`src/rtl/sequence_playback_scheduler_pkg.sv`:
```
// Shared definitions for the sequence playback scheduler: sizes, state
// encoding and the speed-to-flash-window rule.
package sequence_playback_scheduler_pkg;

  localparam int unsigned MAX_LEN = 32;
  localparam int unsigned ADDR_W  = $clog2(MAX_LEN);
  localparam int unsigned LEN_W   = 6;
  localparam int unsigned DIGIT_W = 4;

  typedef enum logic [2:0] {
    ST_IDLE,
    ST_FETCH,
    ST_LOAD,
    ST_FLASH,
    ST_GAP,
    ST_DONE
  } state_t;

  // Slowest speed (0) gives the longest window: four flash units.
  function automatic int unsigned flash_window(input int unsigned flash_unit,
                                               input logic [1:0]  spd);
    return flash_unit * (32'd4 - 32'(spd));
  endfunction

endpackage

```
`src/rtl/sequence_playback_scheduler_if.sv`:
```
// Bundle of controller, timebase, sequence RAM and display signals around the
// playback scheduler. The scheduler uses the slave modport.
interface sequence_playback_scheduler_if;
  import sequence_playback_scheduler_pkg::*;

  logic               start;
  logic               abort;
  logic [LEN_W-1:0]   seqLength;
  logic [1:0]         speedSel;
  logic               tick;
  logic [ADDR_W-1:0]  ramAddr;
  logic               ramReadEn;
  logic [DIGIT_W-1:0] ramData;
  logic [DIGIT_W-1:0] numToFlash;
  logic               noNumToFlash;
  logic               busy;
  logic               done;

  modport master (
    output start, abort, seqLength, speedSel, tick, ramData,
    input  ramAddr, ramReadEn, numToFlash, noNumToFlash, busy, done
  );

  modport slave (
    input  start, abort, seqLength, speedSel, tick, ramData,
    output ramAddr, ramReadEn, numToFlash, noNumToFlash, busy, done
  );

endinterface

```
`src/rtl/sequence_playback_scheduler_tick_window_counter.sv`:
```
// Counts timebase ticks inside a window and flags the tick that reaches the
// target. Shared by the flash and gap windows.
module sequence_playback_scheduler_tick_window_counter #(
  parameter int unsigned CNT_W = 5
) (
  input  logic             clk,
  input  logic             rst,
  input  logic             clear,
  input  logic             enable,
  input  logic             tick,
  input  logic [CNT_W-1:0] target,
  output logic             expire
);

  logic [CNT_W-1:0] count;

  assign expire = enable && tick && ((count + CNT_W'(1)) == target);

  // NOTE: sequential state uses non-blocking assignments so every register
  // samples pre-edge values regardless of block ordering.
  always_ff @(posedge clk) begin
    if (!rst) begin
      count <= '0;
    end else if (clear || expire) begin
      count <= '0;
    end else if (enable && tick && (count != '1)) begin
      count <= count + CNT_W'(1);
    end
  end

endmodule

```
`src/rtl/sequence_playback_scheduler.sv`:
```
// Plays the stored digit sequence for one round: fetch each digit, show it for
// a speed-dependent number of ticks, blank for a fixed gap, then pulse done.
module sequence_playback_scheduler
  import sequence_playback_scheduler_pkg::*;
#(
  parameter int unsigned FLASH_UNIT = 4,
  parameter int unsigned GAP_TICKS  = 2
) (
  input logic                          clk,
  input logic                          rst,
  sequence_playback_scheduler_if.slave bus
);

  localparam int unsigned CNT_MAX = (4 * FLASH_UNIT > GAP_TICKS) ? 4 * FLASH_UNIT : GAP_TICKS;
  localparam int unsigned CNT_W   = $clog2(CNT_MAX + 1);

  state_t             state;
  state_t             state_next;
  logic [ADDR_W-1:0]  index;
  logic [LEN_W-1:0]   len;
  logic [1:0]         spd;
  logic [DIGIT_W-1:0] num_q;
  logic               blank_q;
  logic               busy_q;
  logic               done_q;

  logic [LEN_W-1:0]   len_clamped;
  logic [CNT_W-1:0]   target;
  logic               accept;
  logic               abort_run;
  logic               last_digit;
  logic               cnt_clear;
  logic               cnt_enable;
  logic               expire;

  assign len_clamped = (bus.seqLength > LEN_W'(MAX_LEN)) ? LEN_W'(MAX_LEN) : bus.seqLength;
  assign accept      = (state == ST_IDLE) && bus.start && !bus.abort;
  assign abort_run   = (state != ST_IDLE) && bus.abort;
  // len is 6 bits so a full 32-digit sequence ends at index 31.
  assign last_digit  = ({1'b0, index} == (len - LEN_W'(1)));
  assign target      = (state == ST_GAP) ? CNT_W'(GAP_TICKS)
                                         : CNT_W'(flash_window(FLASH_UNIT, spd));

  sequence_playback_scheduler_tick_window_counter #(
    .CNT_W (CNT_W)
  ) u_window (
    .clk    (clk),
    .rst    (rst),
    .clear  (cnt_clear),
    .enable (cnt_enable),
    .tick   (bus.tick),
    .target (target),
    .expire (expire)
  );

  always_ff @(posedge clk) begin
    if (!rst) state <= ST_IDLE;
    else      state <= state_next;
  end

  // NOTE: every output of this block gets a default before the case so no
  // path leaves a signal unassigned and no latch is inferred.
  always_comb begin
    state_next = state;
    cnt_clear  = 1'b0;
    cnt_enable = 1'b0;
    case (state)
      ST_IDLE:  if (accept) state_next = (len_clamped == '0) ? ST_DONE : ST_FETCH;
      ST_FETCH: state_next = ST_LOAD;
      ST_LOAD: begin
        cnt_clear  = 1'b1;
        state_next = ST_FLASH;
      end
      ST_FLASH: begin
        cnt_enable = 1'b1;
        if (expire) state_next = ST_GAP;
      end
      ST_GAP: begin
        cnt_enable = 1'b1;
        if (expire) state_next = last_digit ? ST_DONE : ST_FETCH;
      end
      ST_DONE:  state_next = ST_IDLE;
      default:  state_next = ST_IDLE;
    endcase
    if (abort_run) begin
      state_next = ST_IDLE;
      cnt_clear  = 1'b1;
      cnt_enable = 1'b0;
    end
  end

  always_ff @(posedge clk) begin
    if (!rst) begin
      index   <= '0;
      len     <= '0;
      spd     <= '0;
      num_q   <= '0;
      blank_q <= 1'b1;
      busy_q  <= 1'b0;
      done_q  <= 1'b0;
    end else begin
      done_q <= 1'b0;
      if (abort_run) begin
        index   <= '0;
        blank_q <= 1'b1;
        busy_q  <= 1'b0;
      end else begin
        case (state)
          ST_IDLE: if (accept) begin
            len    <= len_clamped;
            spd    <= bus.speedSel;
            index  <= '0;
            busy_q <= 1'b1;
          end
          ST_LOAD: begin
            num_q   <= bus.ramData;
            blank_q <= 1'b0;
          end
          ST_FLASH: if (expire) blank_q <= 1'b1;
          ST_GAP:   if (expire && !last_digit) index <= index + ADDR_W'(1);
          ST_DONE: begin
            done_q <= 1'b1;
            busy_q <= 1'b0;
          end
          default: ;
        endcase
      end
    end
  end

  assign bus.ramAddr      = index;
  assign bus.ramReadEn    = (state == ST_FETCH);
  assign bus.numToFlash   = num_q;
  assign bus.noNumToFlash = blank_q;
  assign bus.busy         = busy_q;
  assign bus.done         = done_q;

endmodule
```
`src/flat_wrapper.sv`:
```
// flat-port wrapper written by rule: the top's interface ports become plain ports
module sequence_playback_scheduler_flat import sequence_playback_scheduler_pkg::*;
#(
  parameter int unsigned FLASH_UNIT = 4,
  parameter int unsigned GAP_TICKS  = 2
)
  (clk, rst, bus_start, bus_abort, bus_seqLength, bus_speedSel, bus_tick, bus_ramData, bus_ramAddr, bus_ramReadEn, bus_numToFlash, bus_noNumToFlash, bus_busy, bus_done);
  sequence_playback_scheduler_if bus_i ();
  input logic clk;
  input logic rst;
  input wire logic [$bits(bus_i.start)-1:0] bus_start;
  input wire logic [$bits(bus_i.abort)-1:0] bus_abort;
  input wire logic [$bits(bus_i.seqLength)-1:0] bus_seqLength;
  input wire logic [$bits(bus_i.speedSel)-1:0] bus_speedSel;
  input wire logic [$bits(bus_i.tick)-1:0] bus_tick;
  input wire logic [$bits(bus_i.ramData)-1:0] bus_ramData;
  output wire logic [$bits(bus_i.ramAddr)-1:0] bus_ramAddr;
  output wire logic [$bits(bus_i.ramReadEn)-1:0] bus_ramReadEn;
  output wire logic [$bits(bus_i.numToFlash)-1:0] bus_numToFlash;
  output wire logic [$bits(bus_i.noNumToFlash)-1:0] bus_noNumToFlash;
  output wire logic [$bits(bus_i.busy)-1:0] bus_busy;
  output wire logic [$bits(bus_i.done)-1:0] bus_done;
  assign bus_i.start = bus_start;
  assign bus_i.abort = bus_abort;
  assign bus_i.seqLength = bus_seqLength;
  assign bus_i.speedSel = bus_speedSel;
  assign bus_i.tick = bus_tick;
  assign bus_i.ramData = bus_ramData;
  assign bus_ramAddr = bus_i.ramAddr;
  assign bus_ramReadEn = bus_i.ramReadEn;
  assign bus_numToFlash = bus_i.numToFlash;
  assign bus_noNumToFlash = bus_i.noNumToFlash;
  assign bus_busy = bus_i.busy;
  assign bus_done = bus_i.done;
  sequence_playback_scheduler #(.FLASH_UNIT(FLASH_UNIT), .GAP_TICKS(GAP_TICKS)) u_core (.clk(clk), .rst(rst), .bus(bus_i));
endmodule
```
`config.mk`:
```
export PLATFORM = asap7
export DESIGN_NAME = sequence_playback_scheduler_flat
export DESIGN_NICKNAME = d
export VERILOG_FILES = /design/src/rtl/sequence_playback_scheduler_pkg.sv /design/src/rtl/sequence_playback_scheduler_if.sv /design/src/rtl/sequence_playback_scheduler_tick_window_counter.sv /design/src/rtl/sequence_playback_scheduler.sv /design/src/flat_wrapper.sv
export SDC_FILE = /design/constraint.sdc
export NUM_CORES = 1
export LEC_CHECK = 0
export BUFFER_PORTS_ARGS = -buffer_cell BUFx2_ASAP7_75t_R
export CORE_ASPECT_RATIO = 0.75
export CORE_MARGIN = 1
export CORE_UTILIZATION = 50
export CORNER = WC
export CTS_BUF_LIST = BUFx8_ASAP7_75t_R
export DETAILED_ROUTE_END_ITERATION = 6
export GPL_ROUTABILITY_DRIVEN = 1
export MAX_ROUTING_LAYER = M5
export PLACE_DENSITY = 0.73
export SYNTH_ARGS = -nofsm -noshare
export SYNTH_HDL_FRONTEND = slang
export SYNTH_SLANG_ARGS = --single-unit
```
`constraint.sdc`:
```
# times in ps, capacitances in fF
create_clock -name clk -period 717 [get_ports clk]
set_clock_uncertainty 5 [all_clocks]
set_input_delay 0 -clock clk [delete_from_list [all_inputs] [get_ports clk]]
set_output_delay 0 -clock clk [all_outputs]
set_load 0.5 [all_outputs]
```
Word level (Yosys, flattened, before mapping):

Index checks and enable logic that the tools add are counted.

* reduce and logical (&&, ||, !) cells: 25
* add/subtract/negate cells: 4
* $lt $le $gt $ge: 1
* bitwise operators: 2
* equal/unequal tests: 12
* multiplexer cells: 20

Operators with widths (number)
* 3-bit 2-to-1 mux: 5
* 5-bit 2-to-1 mux: 3
* 3-bit one-hot mux with 5 select lines: 1
* 5-bit by 1-bit adder with 5-bit output (second input constant): 2
* 5-bit one-hot mux with 2 select lines: 1
* 3-bit AND reduction: 3
* 1-bit logical AND: 7
* 1-bit 2-to-1 mux: 7
* 3-bit by 2-bit equality test with 1-bit output (second input constant): 2
* 3-bit equality test (second input constant): 2
* 5-bit by 6-bit equality test with 1-bit output: 1
* 6-bit greater-than comparator (second input constant): 1
* 6-bit logical NOT: 1
* 6-bit 2-to-1 mux: 1
* 2-bit by 1-bit != test with 1-bit output (second input constant): 3
* 2-bit AND reduction: 3
* 2-bit nonzero test: 3
* 2-bit OR reduction: 3
* 6-bit by 1-bit subtractor with 6-bit output (second input constant): 1
* 5-bit equality test: 1
* 5-bit != test (second input constant): 1
* 1-bit one-hot mux with 2 select lines: 2
* 3-bit by 1-bit equality test with 1-bit output (second input constant): 1
* 3-bit logical NOT: 1
* 6 further kinds: 8

* word-level logic and storage cells: 73
* output and inout port bits: 13
* input bits: 17
* register bits after elaboration: 28

Depth between registers and ports, before layout:

Gate-level depths: netlist (run 1).

* depth after elaboration: 9
* mapped depth: 8
* gate-level depth less buffers: 6

Hierarchy:

Synthesis (run 1) repeated with hierarchy kept, for this count alone.

* cell total of the unflattened synthesis: 221
* area, all modules: 27.658 µm²

Modules (own cells, without submodules)
* sequence_playback_scheduler: area an instance 20.981 µm², seq. area each 6.707 µm², cells an instance 178, times used 1
* sequence_playback_scheduler_tick_window_counter: area an instance 6.678 µm², seq. area each 1.458 µm², cells an instance 43, times used 1

Worst setup path before layout (run 1):

Ideal clock, no wire load.

* path type: register to register
* from: reg u_core.u_window.count[2]
* to: reg u_core.index[1] (netlist: u_core.bus.ramAddr[1])
* library setup time: 27.3 ps
* cell stages (with the launch flop): 8
* path buffers: 1
* required time: 684.7 ps
* path slack: 251.2 ps
* period minus slack after synthesis: 465.8 ps
* data arrival time: 433.5 ps
* cells stage by stage: DFFHQNx1 > OR3x1 > XNOR2x2 > XNOR2x1 > AND4x2 > AND4x1 > AO32x1 > BUFx3

* longest elaborated chain between the ends: 6

RTL lines
* from (decl): line sequence_playback_scheduler_tick_window_counter.sv:15 `logic [CNT_W-1:0] count;`
* from (signal assigned): line sequence_playback_scheduler_tick_window_counter.sv:27 `count <= count + CNT_W'(1);`
* 5-bit by 1-bit adder with 5-bit output: line sequence_playback_scheduler_tick_window_counter.sv:17 `assign expire = enable && tick && ((count + CNT_W'(1)) == target);`
* 5-bit equality test: line sequence_playback_scheduler_tick_window_counter.sv:17
* 1-bit logical AND: line sequence_playback_scheduler_tick_window_counter.sv:17
* 1-bit logical AND: line sequence_playback_scheduler.sv:120 `ST_GAP: if (expire && !last_digit) index <= index + ADDR_W'(1);`
* 2-bit != test (no source line)
* 3-bit AND reduction (no source line)
* to (signal assigned): line sequence_playback_scheduler.sv:120
* to (decl): line sequence_playback_scheduler.sv:19 `logic [ADDR_W-1:0] index;`

Every way passes these cells.
A chain may end at the register's enable or synchronous reset.

Worst setup path in the final report (run 1):

* from: reg u_core.state[2]
* to: reg u_core.index[1] (netlist: u_core.bus.ramAddr[1])

* longest elaborated chain between the ends: 9
* elaborated cells on any way between the ends: 21
* those cells by class: 5 x eq/ne; 4 x mux; 12 x reduce/logical

RTL lines
* from (decl): line sequence_playback_scheduler.sv:17 `state_t state;`
* from (signal assigned): line sequence_playback_scheduler.sv:58 `else state <= state_next;`
* 3-bit by 2-bit equality test with 1-bit output or 3-bit equality test (tied branches): line sequence_playback_scheduler.sv:67, sequence_playback_scheduler.sv:41, sequence_playback_scheduler.sv:108
* 2-bit OR reduction (no source line)
* 1-bit 2-to-1 mux: line sequence_playback_scheduler.sv:67 `case (state)`
* 1-bit 2-to-1 mux: line sequence_playback_scheduler.sv:85 `if (abort_run) begin`
* 1-bit logical AND (2 in a row): line sequence_playback_scheduler_tick_window_counter.sv:17
* 1-bit logical AND: line sequence_playback_scheduler.sv:120
* 2-bit != test (no source line)
* 3-bit AND reduction (no source line)

Several ways; a longest one is shown, not always the timed one.

==> results.md, run 1 <==
* Routed wl M3 at 208 µm
* Max Slew Vio Count at 0
* Fin util at 58.5%
* Area Growth Syn to Fin at 13.2%
* Setup crit start kind: register
* Stages on worst setup path at 6
* CTS resizes at 0
* DRT iter0 DRCs at 57
* Synth warn at 1
* Post-DP HPWL at 382 µm
* Seq/Total Area, Yosys at 30.0%
* CTS tree: done
* CP cell instances: INVx2 -> OR5x1 -> AOI21x1 -> AND4x2 -> AND4x1 -> AO32x1
* Worst slew pin tran at 164 ps
* CTS Buf Count at 3
* # DRC at 0
* Final WS setup at 196 ps
* Diode count at 0
* CP Capture Type: register
* Share of cells above drive strength 1 at 40.2%
* Final setup violation count at 0
* R2r setup slk at 196 ps
* Worst min path class: in2reg
* Drt first pass iters at 4
* Crit path required time at 762 ps
* CTS Hold Bufs at 13
* M4 routed WL at 50 µm
* Crit path capture: u_core.bus.ramAddr[1]
* Worst hold slack at 2.13 ps
* Final Wtd Congestion at 0.649
* Max-cap viol count at 0
* RSZ-0062 raised after global routing: false
* Syn Inst Count at 221
* First-pass GRT wire length at 823 µm
* Number of placement rows at 23
* CP Max Fanout at 13
* Mapped Area at 27.2 µm²
* Core Region at 52.6 µm²
* Routed WL per cell at 1.68 µm
* Crit share post-route at 72.7%
* PD cells at 3330 nW/µm²
* Avg Cell Area, Syn at 0.123 µm²
* Worst path top cell family by delay: simple AND/OR/NAND/NOR gates
* Pleak at 405 nW
* Most frequent cells in the layout: BUFx2 (42), DFFHQNx1 (28), INVx1 (23), AND3x1 (17), NAND2x1 (16)
* Post-CTS Setup Inserts at 0
* Placed cell area at 29.2 µm²
* Crit path from: u_core.state[2]
* Post-place setup slack at 196 ps
* Outcome: finished clean
* CP max stage delay at 147 ps
* Initial Util at 51.7%
* M2 WL at 226 µm
* Total negative slack at 0 ps
* # nets final at 269
* Vias in the first global route at 1,791
* Die area at 88.2 µm²
* FF-to-FF path depth at 6
* Antenna viol nets, final at 0
* Min cycle time layout at 521 ps
* Num ports at 30
* Port bufs at 29
* Peak VDD IR at 1.40 mV
* WP data arrival at 566 ps
* Highest clock rate at 1920 MHz
* Final WL at 498 µm
* WP buf/inv at 1
* Total track usage at 9.43%
* Cell Count Post-Placement at 280
* H-tree levels at 1
* Largest net degree at the start of global routing at 17
* Die Y at 8.39 µm
* Clock tree root driver cell: BUFx8
* Worst slew margin at 48.9%
* Endpoints failing hold at 0
* Yosys reg bits at 28
* Clock Latency Late Sink at 67 ps
* CTS clk-pin slew, worst paths at 29 ps
* Final instance area at 30.8 µm²
* Total power at 102 µW
* Finished Layout Cells at 297
* Vias per cell at 6.91
* Vias at 2,052
* Worst reg2reg endpoint: u_core.bus.ramAddr[1]
* Classification of the worst setup path: reg2reg
* Final global-route overflow total at 0
* Slowest-stage cell, CP: DFFHQNx1
* DIE WIDTH at 10.5 µm
* Clock tree sinks at 28
* CTS max path bufs at 2
* Net Count, Synth at 238
* Synth unique cells at 35
* Reg2reg start: u_core.state[2]
* Most common library cell in the layout ignoring fill and taps: BUFx2
[how the worst min path moves through the flow]
stage	start	end	slack (ps)	depth (start not counted)
finish	bus_ramData[3]	u_core.bus.numToFlash[3]	2	3
global route	bus_ramData[2]	u_core.bus.numToFlash[2]	0.7	3
CTS	bus_ramData[2]	u_core.bus.numToFlash[2]	0.7	3
detailed placement	bus_speedSel[1]	u_core.spd[1]	51	2
global placement	bus_ramData[1]	u_core.bus.numToFlash[1]	51	2
floorplan	rst	u_core.bus.done	8	2
[final cells by class]
type | count | area (µm²)
repair buffers | 42 | 3.06
inverters | 24 | 1.06
clock inverters | 1 | 0.0729
multi-input cells | 153 | 16.6
flip-flops and latches | 28 | 8.16
well taps | 46 | 1.34
fillers | 294 | 21.9
clock buffers | 3 | 0.525
[worst register-to-register path, stage by stage, from the launching register on]
cell and delay (ps):
DFFHQNx1 147, INVx2 71, OR5x1 88, AOI21x1 27, AND4x2 73, AND4x1 55, AO32x1 39
[per-layer routing]
layer / vias to the layer above / global-route usage [%] / share of wire, %
M3: 128 / 12.5 / 42
M4: 15 / 2.88 / 10
M6: 0 / - / 0
M7: - / - / 0
M5: 0 / 1.50 / 2.4
M1: 821 / - / -
M2: 1088 / 18.5 / 45
[cells by family after synthesis]
group | count (synthesis) | synth area share [%]
simple gates | 90 | 30.4
compound gates | 51 | 23.2
buf+inv | 40 | 9.11
flops | 28 | 30.0
xor+xnor | 12 | 7.23
[where the power goes]
| part | internal, mW | leakage [nW] | total (mW) | switching (mW) |
|---|---|---|---|---|
| clock | 0.0117 | 11.0 | 0.0232 | 0.0115 |
| combinational | 0.0167 | 321 | 0.0338 | 0.0167 |
| sequential | 0.0414 | 72.7 | 0.0454 | 0.00395 |
| total | 0.0698 | 405 | 0.102 | 0.0322 |
[registers in the layout, summed over array words and instances, names as in the netlist]
| signal | flops |
|---|---|
| u_core.bus.ramAddr | 5 |
| u_core.bus.done | 1 |
| u_core.bus.noNumToFlash | 1 |
| u_core.u_window.count | 5 |
| u_core.state | 3 |
| u_core.bus.numToFlash | 4 |
| u_core.len | 6 |
| u_core.bus.busy | 1 |
| u_core.spd | 2 |
[cell usage after synthesis (all sizes together)]
library cell  count  area share (%)
AND3             17             5.5
AND5              1            0.43
OA31              1            0.80
OR5               2            0.86
OAI21             5             2.1
AOI211            2             1.3
AO22              2            0.96
NOR2             10             3.2
BUF              16             5.2
OR2               4             1.3
OA211            12             5.1
XNOR2             7             4.3
AO21              8             2.6
OR3              11             3.5
XOR2              5             2.9
AOI22             1            0.54
OR4               5             1.9
INV              24             3.9
AND4              8             3.1
AO211             1            0.86
OA21              8             3.0
AO32              1            0.43
AOI21             5             2.1
AO221             3             1.6
AND2             15             5.0
NAND2            17             5.7
DFFHQN           28              30
AO31              2             1.7
Note: power is estimated with default switching activity, not from simulation.
==> run 2, diff against run 1 <==
--- a/config.mk
+++ b/config.mk
@@ -14,7 +14,7 @@
 export DETAILED_ROUTE_END_ITERATION = 6
 export GPL_ROUTABILITY_DRIVEN = 1
 export MAX_ROUTING_LAYER = M5
-export PLACE_DENSITY = 0.73
+export PLACE_DENSITY = 0.75
 export SYNTH_ARGS = -nofsm -noshare
 export SYNTH_HDL_FRONTEND = slang
 export SYNTH_SLANG_ARGS = --single-unit
==> constraint.sdc (replaced) <==
# times in ps, capacitances in fF
create_clock -name clk -period 420 [get_ports clk]
set_clock_uncertainty 5 [all_clocks]
set_input_delay 0 -clock clk [delete_from_list [all_inputs] [get_ports clk]]
set_output_delay 0 -clock clk [all_outputs]
set_load 0.5 [all_outputs]
==> results.md, run 2 (synthesis gave the netlist of run 1 again) <==
* Outcome: finished, violations left
* Failing checks: negative setup slack
* Pleak at 487 nW
* Drt first pass iters at 2
* Number of placement rows at 23
* # nets final at 313
* Crit share post-route at 106%
* # DRC at 0
* Highest clock rate at 2250 MHz
* Port bufs at 29
* CP cell instances: OR3x1 -> XNOR2x2 -> XNOR2x1 -> AND4x2 -> AND4x1 -> AO22x1
* DIE WIDTH at 10.5 µm
* Die area at 88.2 µm²
* DRT iter0 DRCs at 26
* Core Region at 52.6 µm²
* Die Y at 8.39 µm
* Final WS setup at -24.5 ps
* CTS clk-pin slew, worst paths at 28 ps
* Min cycle time layout at 445 ps
* Post-DP HPWL at 437 µm
* Reg2reg start: u_core.u_window.count[2]
* FF-to-FF path depth at 6
* CTS Buf Count at 3
* Clock tree root driver cell: BUFx8
* Initial Util at 51.7%
* Layout fillers at 282
* Final Wtd Congestion at 0.595
* Final setup violation count at 13
* Vias in the first global route at 1,992
* CTS tree: done
* Max reg flops at 6
* Worst slew margin at 69.7%
* Total power at 187 µW
* Worst slew pin tran at 97.0 ps
* Endpoints failing hold at 0
* CP max stage delay at 102 ps
* Classification of the worst setup path: reg2reg
* Clock Latency Late Sink at 67 ps
* CP Max Fanout at 5
* Worst min path class: in2reg
* Share of cells above drive strength 1 at 49.8%
* Routed WL per cell at 1.58 µm
* Slowest-stage cell, CP: DFFHQNx1
* Vias per cell at 6.43
* First-pass GRT wire length at 896 µm
* Final WL at 539 µm
* Antenna viol nets, final at 0
* Crit path required time at 463 ps
* Final global-route overflow total at 0
* Total track usage at 10.3%
* WP data arrival at 487 ps
* Max-cap viol count at 0
* Placed cell area at 32.5 µm²
* PD cells at 5430 nW/µm²
* Vias at 2,194
* CTS max path bufs at 2
* Clock tree sinks at 28
* Diode count at 0
* Most frequent cells in the layout: BUFx2 (76), DFFHQNx1 (28), INVx1 (23), AND3x1 (16), NAND2x1 (15)
* RSZ-0062 raised after global routing: true
* Largest net degree at the start of global routing at 17
* Fin util at 65.2%
* Largest register by flop count: u_core.len
* Peak VDD IR at 3.17 mV
* Most common library cell in the layout ignoring fill and taps: BUFx2
* Worst hold stages at 3
* Area Growth Syn to Fin at 26.2%
* CP Capture Type: register
* Hold Startpoint: bus_speedSel[1]
* Max Slew Vio Count at 0
* Crit path from: u_core.u_window.count[2]
* Total negative slack at -194 ps
* Num ports at 30
* H-tree levels at 1
* Setup crit start kind: register
* Final instance area at 34.3 µm²
## run 2: area by class of cell
| class | count | area, µm² | share of cell area (%) |
|---|---|---|---|
| multi-input cells | 153 | 16.6 | 48.5 |
| repair buffers | 86 | 6.53 | 19.0 |
| inverters | 24 | 1.06 | 3.10 |
| clock inverters | 1 | 0.0729 | 0.212 |
| well taps | 46 | 1.34 | 3.91 |
| flip-flops and latches | 28 | 8.16 | 23.8 |
| clock buffers | 3 | 0.525 | 1.53 |
## run 2: worst max-delay path: cells and delay by family (launching register included)
family / cells / cell delay (ps)
compound gates: 1 / 38
xor+xnor: 2 / 94
flops: 1 / 102
simple gates: 3 / 186
## run 2: stage by stage
stage | worst slack, ps | hold WS [ps] | instances
global placement | -20.7 | 50.8 | 322
floorplan | -43.6 | 7.65 | 221
global route | -34.8 | 0.463 | 341
CTS | -24.8 | 1.49 | 340
detailed placement | -29.1 | 51.2 | 322
finish | -24.5 | 2.28 | 341
## run 2: report_power, final
part	switching, mW	total, mW	internal [mW]
logic	0.0342	0.0726	0.0380
registers	0.00346	0.0742	0.0707
clock network	0.0198	0.0398	0.0199
total	0.0575	0.187	0.129
## run 2: layer usage
metal | wire length (µm) | part of all wire, % | GRT usage [%] | vias up
M1 | - | - | - | 907
M2 | 231 | 43 | 19.8 | 1141
M3 | 235 | 44 | 14.3 | 137
M4 | 63 | 12 | 2.88 | 9
M5 | 8 | 1.5 | 1.35 | 0
M6 | 0 | 0 | - | 0
M7 | 0 | 0 | - | -
## run 2: final timing paths
kind                                         endpoint  slack [ps]
worst max-delay path            u_core.bus.ramAddr[0]         -25
worst min-delay path                    u_core.spd[1]           2
worst max register to register  u_core.bus.ramAddr[0]         -25
worst min register to register  u_core.bus.ramAddr[0]         112
## run 2: what timing repair did
item	CTS	global route
pin swaps	6	6
hold buffers	13	0
setup buffers	1	1
gates resized for setup	2	2
endpoints found under the hold margin	13	0
gates cloned	0	0
setup endpoints to repair	12	14
